`src/rtl/ro_window_counter.sv`:
```
// Ring-oscillator window counter: counts synchronised RO rising edges over a fixed clk window.
// Optional macro RO_SAT_FLAG_EN: saturating ro_count plus a sticky ro_sat flag; otherwise ro_count wraps.
module ro_window_counter #(
  parameter int WINDOW_CYCLES = 60000000,
  parameter int CNT_W         = 32,
  parameter int SYNC_STAGES   = 2
) (
  input  logic             clk,
  input  logic             rst,
  input  logic             start,
  input  logic             ro_in,
  output logic             busy,
  output logic             done,
  output logic [CNT_W-1:0] ro_count,
  output logic [CNT_W-1:0] win_cnt,
`ifdef RO_SAT_FLAG_EN
  output logic             ro_sat,
`endif
  output logic             cnt_max
);

  // The window timebase is kept wide enough for WINDOW_CYCLES even when CNT_W is narrower.
  localparam int WIN_LOG = $clog2(WINDOW_CYCLES);
  localparam int WIN_W   = (CNT_W > WIN_LOG) ? CNT_W : WIN_LOG;
  localparam int ARM_W   = $clog2(SYNC_STAGES + 1);
  localparam logic [WIN_W-1:0] WIN_LAST = WIN_W'(WINDOW_CYCLES - 1);
  localparam logic [ARM_W-1:0] ARM_LAST = ARM_W'(SYNC_STAGES);

  typedef enum logic [1:0] {
    ST_IDLE,
    ST_ARM,
    ST_MEASURE,
    ST_DONE
  } state_t;

  state_t               state_q, state_d;
  logic [ARM_W-1:0]     arm_q, arm_d;
  logic [WIN_W-1:0]     win_q, win_d;
  logic [CNT_W-1:0]     cnt_q, cnt_d;
  logic                 busy_q, busy_d;
  logic                 done_q, done_d;
  logic [SYNC_STAGES-1:0] sync_q;
  logic                 sync_dly_q;
  logic                 ro_edge;
`ifdef RO_SAT_FLAG_EN
  logic                 sat_q, sat_d;
`endif

  always_ff @(posedge clk or posedge rst) begin
    if (rst) begin
      sync_q     <= '0;
      sync_dly_q <= 1'b0;
    end else begin
      sync_q     <= {sync_q[SYNC_STAGES-2:0], ro_in};
      sync_dly_q <= sync_q[SYNC_STAGES-1];
    end
  end

  assign ro_edge = sync_q[SYNC_STAGES-1] & ~sync_dly_q;

  always_comb begin
    state_d = state_q;
    arm_d   = arm_q;
    win_d   = win_q;
    cnt_d   = cnt_q;
`ifdef RO_SAT_FLAG_EN
    sat_d   = sat_q;
`endif
    unique case (state_q)
      ST_IDLE: begin
        win_d = '0;
        if (start) begin
          state_d = ST_ARM;
          arm_d   = '0;
          cnt_d   = '0;
`ifdef RO_SAT_FLAG_EN
          sat_d   = 1'b0;
`endif
        end
      end
      // ARM lets the synchroniser settle so a level already high is never seen as an edge.
      ST_ARM: begin
        if (arm_q == ARM_LAST) begin
          state_d = ST_MEASURE;
        end else begin
          arm_d = arm_q + ARM_W'(1);
        end
      end
      ST_MEASURE: begin
        if (ro_edge) begin
`ifdef RO_SAT_FLAG_EN
          if (cnt_q == '1) begin
            sat_d = 1'b1;
          end else begin
            cnt_d = cnt_q + CNT_W'(1);
          end
`else
          cnt_d = cnt_q + CNT_W'(1);
`endif
        end
        if (win_q == WIN_LAST) begin
          state_d = ST_DONE;
        end else begin
          win_d = win_q + WIN_W'(1);
        end
      end
      ST_DONE: begin
        state_d = ST_IDLE;
        win_d   = '0;
      end
      default: state_d = ST_IDLE;
    endcase
    busy_d = (state_d != ST_IDLE);
    done_d = (state_d == ST_DONE);
  end

  always_ff @(posedge clk or posedge rst) begin
    if (rst) begin
      state_q <= ST_IDLE;
      arm_q   <= '0;
      win_q   <= '0;
      cnt_q   <= '0;
      busy_q  <= 1'b0;
      done_q  <= 1'b0;
`ifdef RO_SAT_FLAG_EN
      sat_q   <= 1'b0;
`endif
    end else begin
      state_q <= state_d;
      arm_q   <= arm_d;
      win_q   <= win_d;
      cnt_q   <= cnt_d;
      busy_q  <= busy_d;
      done_q  <= done_d;
`ifdef RO_SAT_FLAG_EN
      sat_q   <= sat_d;
`endif
    end
  end

  assign busy     = busy_q;
  assign done     = done_q;
  assign ro_count = cnt_q;
  assign win_cnt  = win_q[CNT_W-1:0];
  assign cnt_max  = (state_q == ST_MEASURE) && (win_q == WIN_LAST);
`ifdef RO_SAT_FLAG_EN
  assign ro_sat   = sat_q;
`endif

endmodule

```
`config.mk`:
```
export PLATFORM = ihp-sg13g2
export DESIGN_NAME = ro_window_counter
export DESIGN_NICKNAME = d
export VERILOG_FILES = /design/src/rtl/ro_window_counter.sv
export SDC_FILE = /design/constraint.sdc
export NUM_CORES = 1
export LEC_CHECK = 0
export BUFFER_PORTS_ARGS = -buffer_cell sg13g2_buf_2
export CORE_ASPECT_RATIO = 1.4
export CORE_MARGIN = 24
export CORE_UTILIZATION = 58
export CTS_CLUSTER_DIAMETER = 100
export DETAILED_ROUTE_END_ITERATION = 10
export GPL_TIMING_DRIVEN = 0
export PLACE_DENSITY = 0.89
export SETUP_SLACK_MARGIN = 0.2
export SYNTH_ARGS = -nofsm -noshare
export SYNTH_HDL_FRONTEND = slang
export SYNTH_SLANG_ARGS = --single-unit
```
`constraint.sdc`:
```
create_clock -name clk -period 2.4 [get_ports clk]
set_clock_uncertainty 0.2 [all_clocks]
set_input_delay 0.36 -clock clk [delete_from_list [all_inputs] [get_ports clk]]
set_output_delay 0.36 -clock clk [all_outputs]
set_load 0.01 [all_outputs]
```
==> out/qor.csv <==
stage,metric,value,unit
status,outcome,"finished, violations left",
status,failing checks,max-fanout violations,
sta,worst setup margin,0.287,ns
floorplanning,Rows,35,
clocking,Clock Latency Late Sink,0.34,ns
synth,post-synth top area share,45.3,%
worst_setup_path,crit path capture,cnt_max,
synth,leading post-synthesis cells by cell area,"dfrbpq_1 (45%), o21ai_1 (5.7%), nand3_1 (4.5%), a21o_1 (4.0%), nand4_1 (4.0%)",
clocking,clk sinks,73,
pwr,combinational share of power,5.4,%
clocking,"Reg clk slew, reported paths",0.03,ns
placement,placed cell area,8800,um2
flow_run,Max-Cap Viols,0,
floorplanning,core area,13000,um2
synth,Yosys top cell by area,dfrbpq_1,
drt,initial drt markers,493,
clocking,CTS buffer count,17,
floorplanning,die span in x,147,um
floorplanning,DIE HEIGHT,186,um
clocking,CTS tree,built,
worst_setup_path,crit path launch type,flop,
pwr,Sw Pwr,461,uW
placement,IO buf count,70,
cells_and_area,Nets,655,
synth,Yosys reg bits,73,
sta,min Tclk post-route,2.11,ns
worst_setup_path,register-to-register setup slack,0.31,ns
floorplanning,Tap Cells,0,
drt,vias per inst,6.88,
cells_and_area,fin cells,656,
sta,Max Slew Vio Count,0,
cells_and_area,register area,3580,um2
global_routing,GRT overflow,0,
cells_and_area,fillers,592,
clocking,H-tree depth,4,
synth,Post-synth top cells,"dfrbpq_1 (73), o21ai_1 (50), nor2_1 (41), nand3_1 (39), nand2_1 (36)",
synth,sequential-to-total area share from yosys stat,45.3,%
cells_and_area,share of layout cells above drive strength 1,17.1,%
worst_setup_path,Crit. Startpoint,state_q[1]$_DFF_PP0_,
drt,vias,4511,
global_routing,global-route wire length before repair,28700,um
synth,Post-Syn Nets,524,
placement,DP Worst Slack,-0.141,ns
drt,Routed WL,18600,um
worst_setup_path,Crit Path Class,flop to primary output,
synth,Main synth FF type,dfrbpq_1,
pwr,part of the power in the clock network,31.3,%
synth,cell area after synthesis,7890,um2
pwr,pwr/cell area,291,nW/um2
global_routing,initial antenna violation count,0,
worst_setup_path,crit-path max FO,8,
synth,post-synthesis cell count,520,
synth,Mean Syn Cell Area,15.2,um2
sta,period utilization,88.0,%
cells_and_area,design area,9320,um2
min_path,min-delay worst type,flop to flop,
sta,final count of negative-setup-slack endpoints,0,
drt,router iterations before antenna repair,5,
floorplanning,die area,27300,um2
pwr,Net Sw Frac,17.0,%
pwr,Flop pwr share,63.2,%
clocking,CTS Buffer Depth,2,
sta,Fmax achieved,473,MHz
sta,relative slew slack,85.1,%
pwr,Leak Pwr,293,nW
floorplanning,IO Count,71,
floorplanning,Initial Utilization,60.6,%
cells_and_area,area of the multi-input gates,3770,um2
placement,RePlAce Congestion,0.532,
worst_setup_path,R2R Path Start,state_q[1]$_DFF_PP0_,
sta,hold_ws,0.0107,ns
global_routing,number of global-route vias before repair,4170,
worst_setup_path,WP data required,1.84,ns
clocking,Root Driver,buf_4,
synth,synth warn,1,
sta,RSZ-0062 raised after global routing,no,
sta,Fin. Hold Viols,0,
sta,Slew @ Worst Pin,0.373,ns
drt,detailed-route DRC error count,0,
worst_setup_path,CP arrival,1.55,ns
drt,routed len/inst,28.4,um
worst_setup_path,Reg2Reg Capture Point,win_cnt[13]$_DFFE_PP0P_,
synth,post-synthesis cell type count,31,
global_routing,GRT Util Overall,9.35,%
placement,Inst Count DP,628,
drt,Antenna Violating Nets Remaining,0,
worst_setup_path,crit path capture type,primary output,
worst_setup_path,R2R cell count,14,
synth,most common cell in the synthesized netlist,dfrbpq_1,
global_routing,largest net degree at the start of global routing,17,
pwr,VDD IR-drop max,3.49,mV
cells_and_area,synth-to-layout area growth,18.1,%
placement,HPWL Detailed,14400,um
sta,max-fanout violation count,1,
pwr,Internal,2.25,mW
cells_and_area,diode count,0,
-- layout by cell type, fill, tap and decap left out --
cell / instances
nand2_1: 36
buf_4: 5
nor4_1: 10
and4_1: 9
or3_1: 1
and2_1: 28
and3_1: 1
o21ai_1: 50
dlygate4sd3_1: 2
nor3_2: 1
a21oi_1: 22
nand3_1: 39
mux2_1: 13
dfrbpq_1: 73
buf_1: 69
or4_1: 2
nor2_1: 41
a21o_1: 25
nor4_2: 4
nor3_1: 21
nor2b_2: 1
xor2_1: 1
nand2b_1: 14
xnor2_1: 2
buf_8: 21
a22oi_1: 15
nand3b_1: 4
or3_2: 1
inv_1: 28
nor2b_1: 4
buf_2: 79
or2_1: 5
nand4_1: 29
-- cell type report --
| type | count | area share, % |
|---|---|---|
| plain buffers | 47 | 4.77 |
| clock buffers | 17 | 4.21 |
| clock inverters | 7 | 0.409 |
| inverters | 21 | 1.23 |
| multi-input cells | 379 | 40.5 |
| flip-flops and latches | 73 | 38.4 |
| repair buffers | 112 | 10.5 |
-- power groups by stage --
stage          logic (mW)  clock network, mW  registers (mW)
2_1_floorplan      0.0696                  0            1.73
3_3_place_gp        0.132                  0            1.73
3_5_place_dp        0.147                  0            1.73
4_1_cts             0.149              0.861            1.71
5_1_grt             0.163              0.914            1.72
6_report            0.148              0.849            1.71
-- layer usage --
metal / GRT usage [%] / wire length [um] / up-vias
Metal1: - / - / 2171
Metal2: 26.2 / 9280 / 2000
Metal3: 12.1 / 7130 / 328
Metal4: 0.989 / 2160 / 12
Metal5: 0 / 57 / -
-- sequential cells by signal (all words and copies together) (netlist names) --
name / cells
arm_q: 2
busy: 1
done: 1
ro_count: 32
state_q: 2
sync_dly_q: 1
sync_q: 2
win_cnt: 32
-- cell families after synthesis --
kind of cell | count (synthesis) | synth area share (%)
buffers and inverters | 68 | 7.08
AND/OR/NAND/NOR | 251 | 29.7
XOR/XNOR | 3 | 0.552
AO/OA/AOI/OAI | 112 | 14.4
multiplexers | 13 | 2.99
flip-flops | 73 | 45.3
-- metrics by stage --
stage | power, mW | utilization [%] | setup TNS [ns]
2_1_floorplan | 1.80 | - | 0
3_3_place_gp | 1.86 | 65.5 | -9.74
3_5_place_dp | 1.88 | 67.6 | -1.04
4_1_cts | 2.72 | 71.3 | 0
5_1_grt | 2.79 | 71.6 | 0
6_report | 2.71 | 71.6 | 0
-- worst max-delay path, stage by stage (launching register included) --
cell      delay (ns)
dfrbpq_1        0.19
buf_8           0.08
buf_4           0.10
nor2b_2         0.10
buf_4           0.09
buf_4           0.12
nand4_1         0.18
nor4_2          0.13
buf_2           0.13
buf_2           0.10
-- worst min-delay path by stage --
stage,startpoint,endpoint,slack [ns],cells after the start
floorplan,sync_q[0]$_DFF_PP0_,sync_q[1]$_DFF_PP0_,-0.02,0
global placement,sync_q[0]$_DFF_PP0_,sync_q[1]$_DFF_PP0_,-0.01,0
detailed placement,sync_q[0]$_DFF_PP0_,sync_q[1]$_DFF_PP0_,-0.01,0
CTS,sync_q[1]$_DFF_PP0_,sync_dly_q$_DFF_PP0_,0.01,0
global route,sync_q[1]$_DFF_PP0_,sync_dly_q$_DFF_PP0_,0.01,0
finish,sync_q[1]$_DFF_PP0_,sync_dly_q$_DFF_PP0_,0.01,0
-- repair_timing --
action,4_1_cts,5_1_grt
endpoints found under the setup margin,23,13
setup buffers,1,1
resized for setup,4,5
pin swaps,1,2
cloned,0,0
hold buffers,2,0
endpoints found under the hold margin,2,0
No activity file was read; power rests on OpenSTA's default activity.
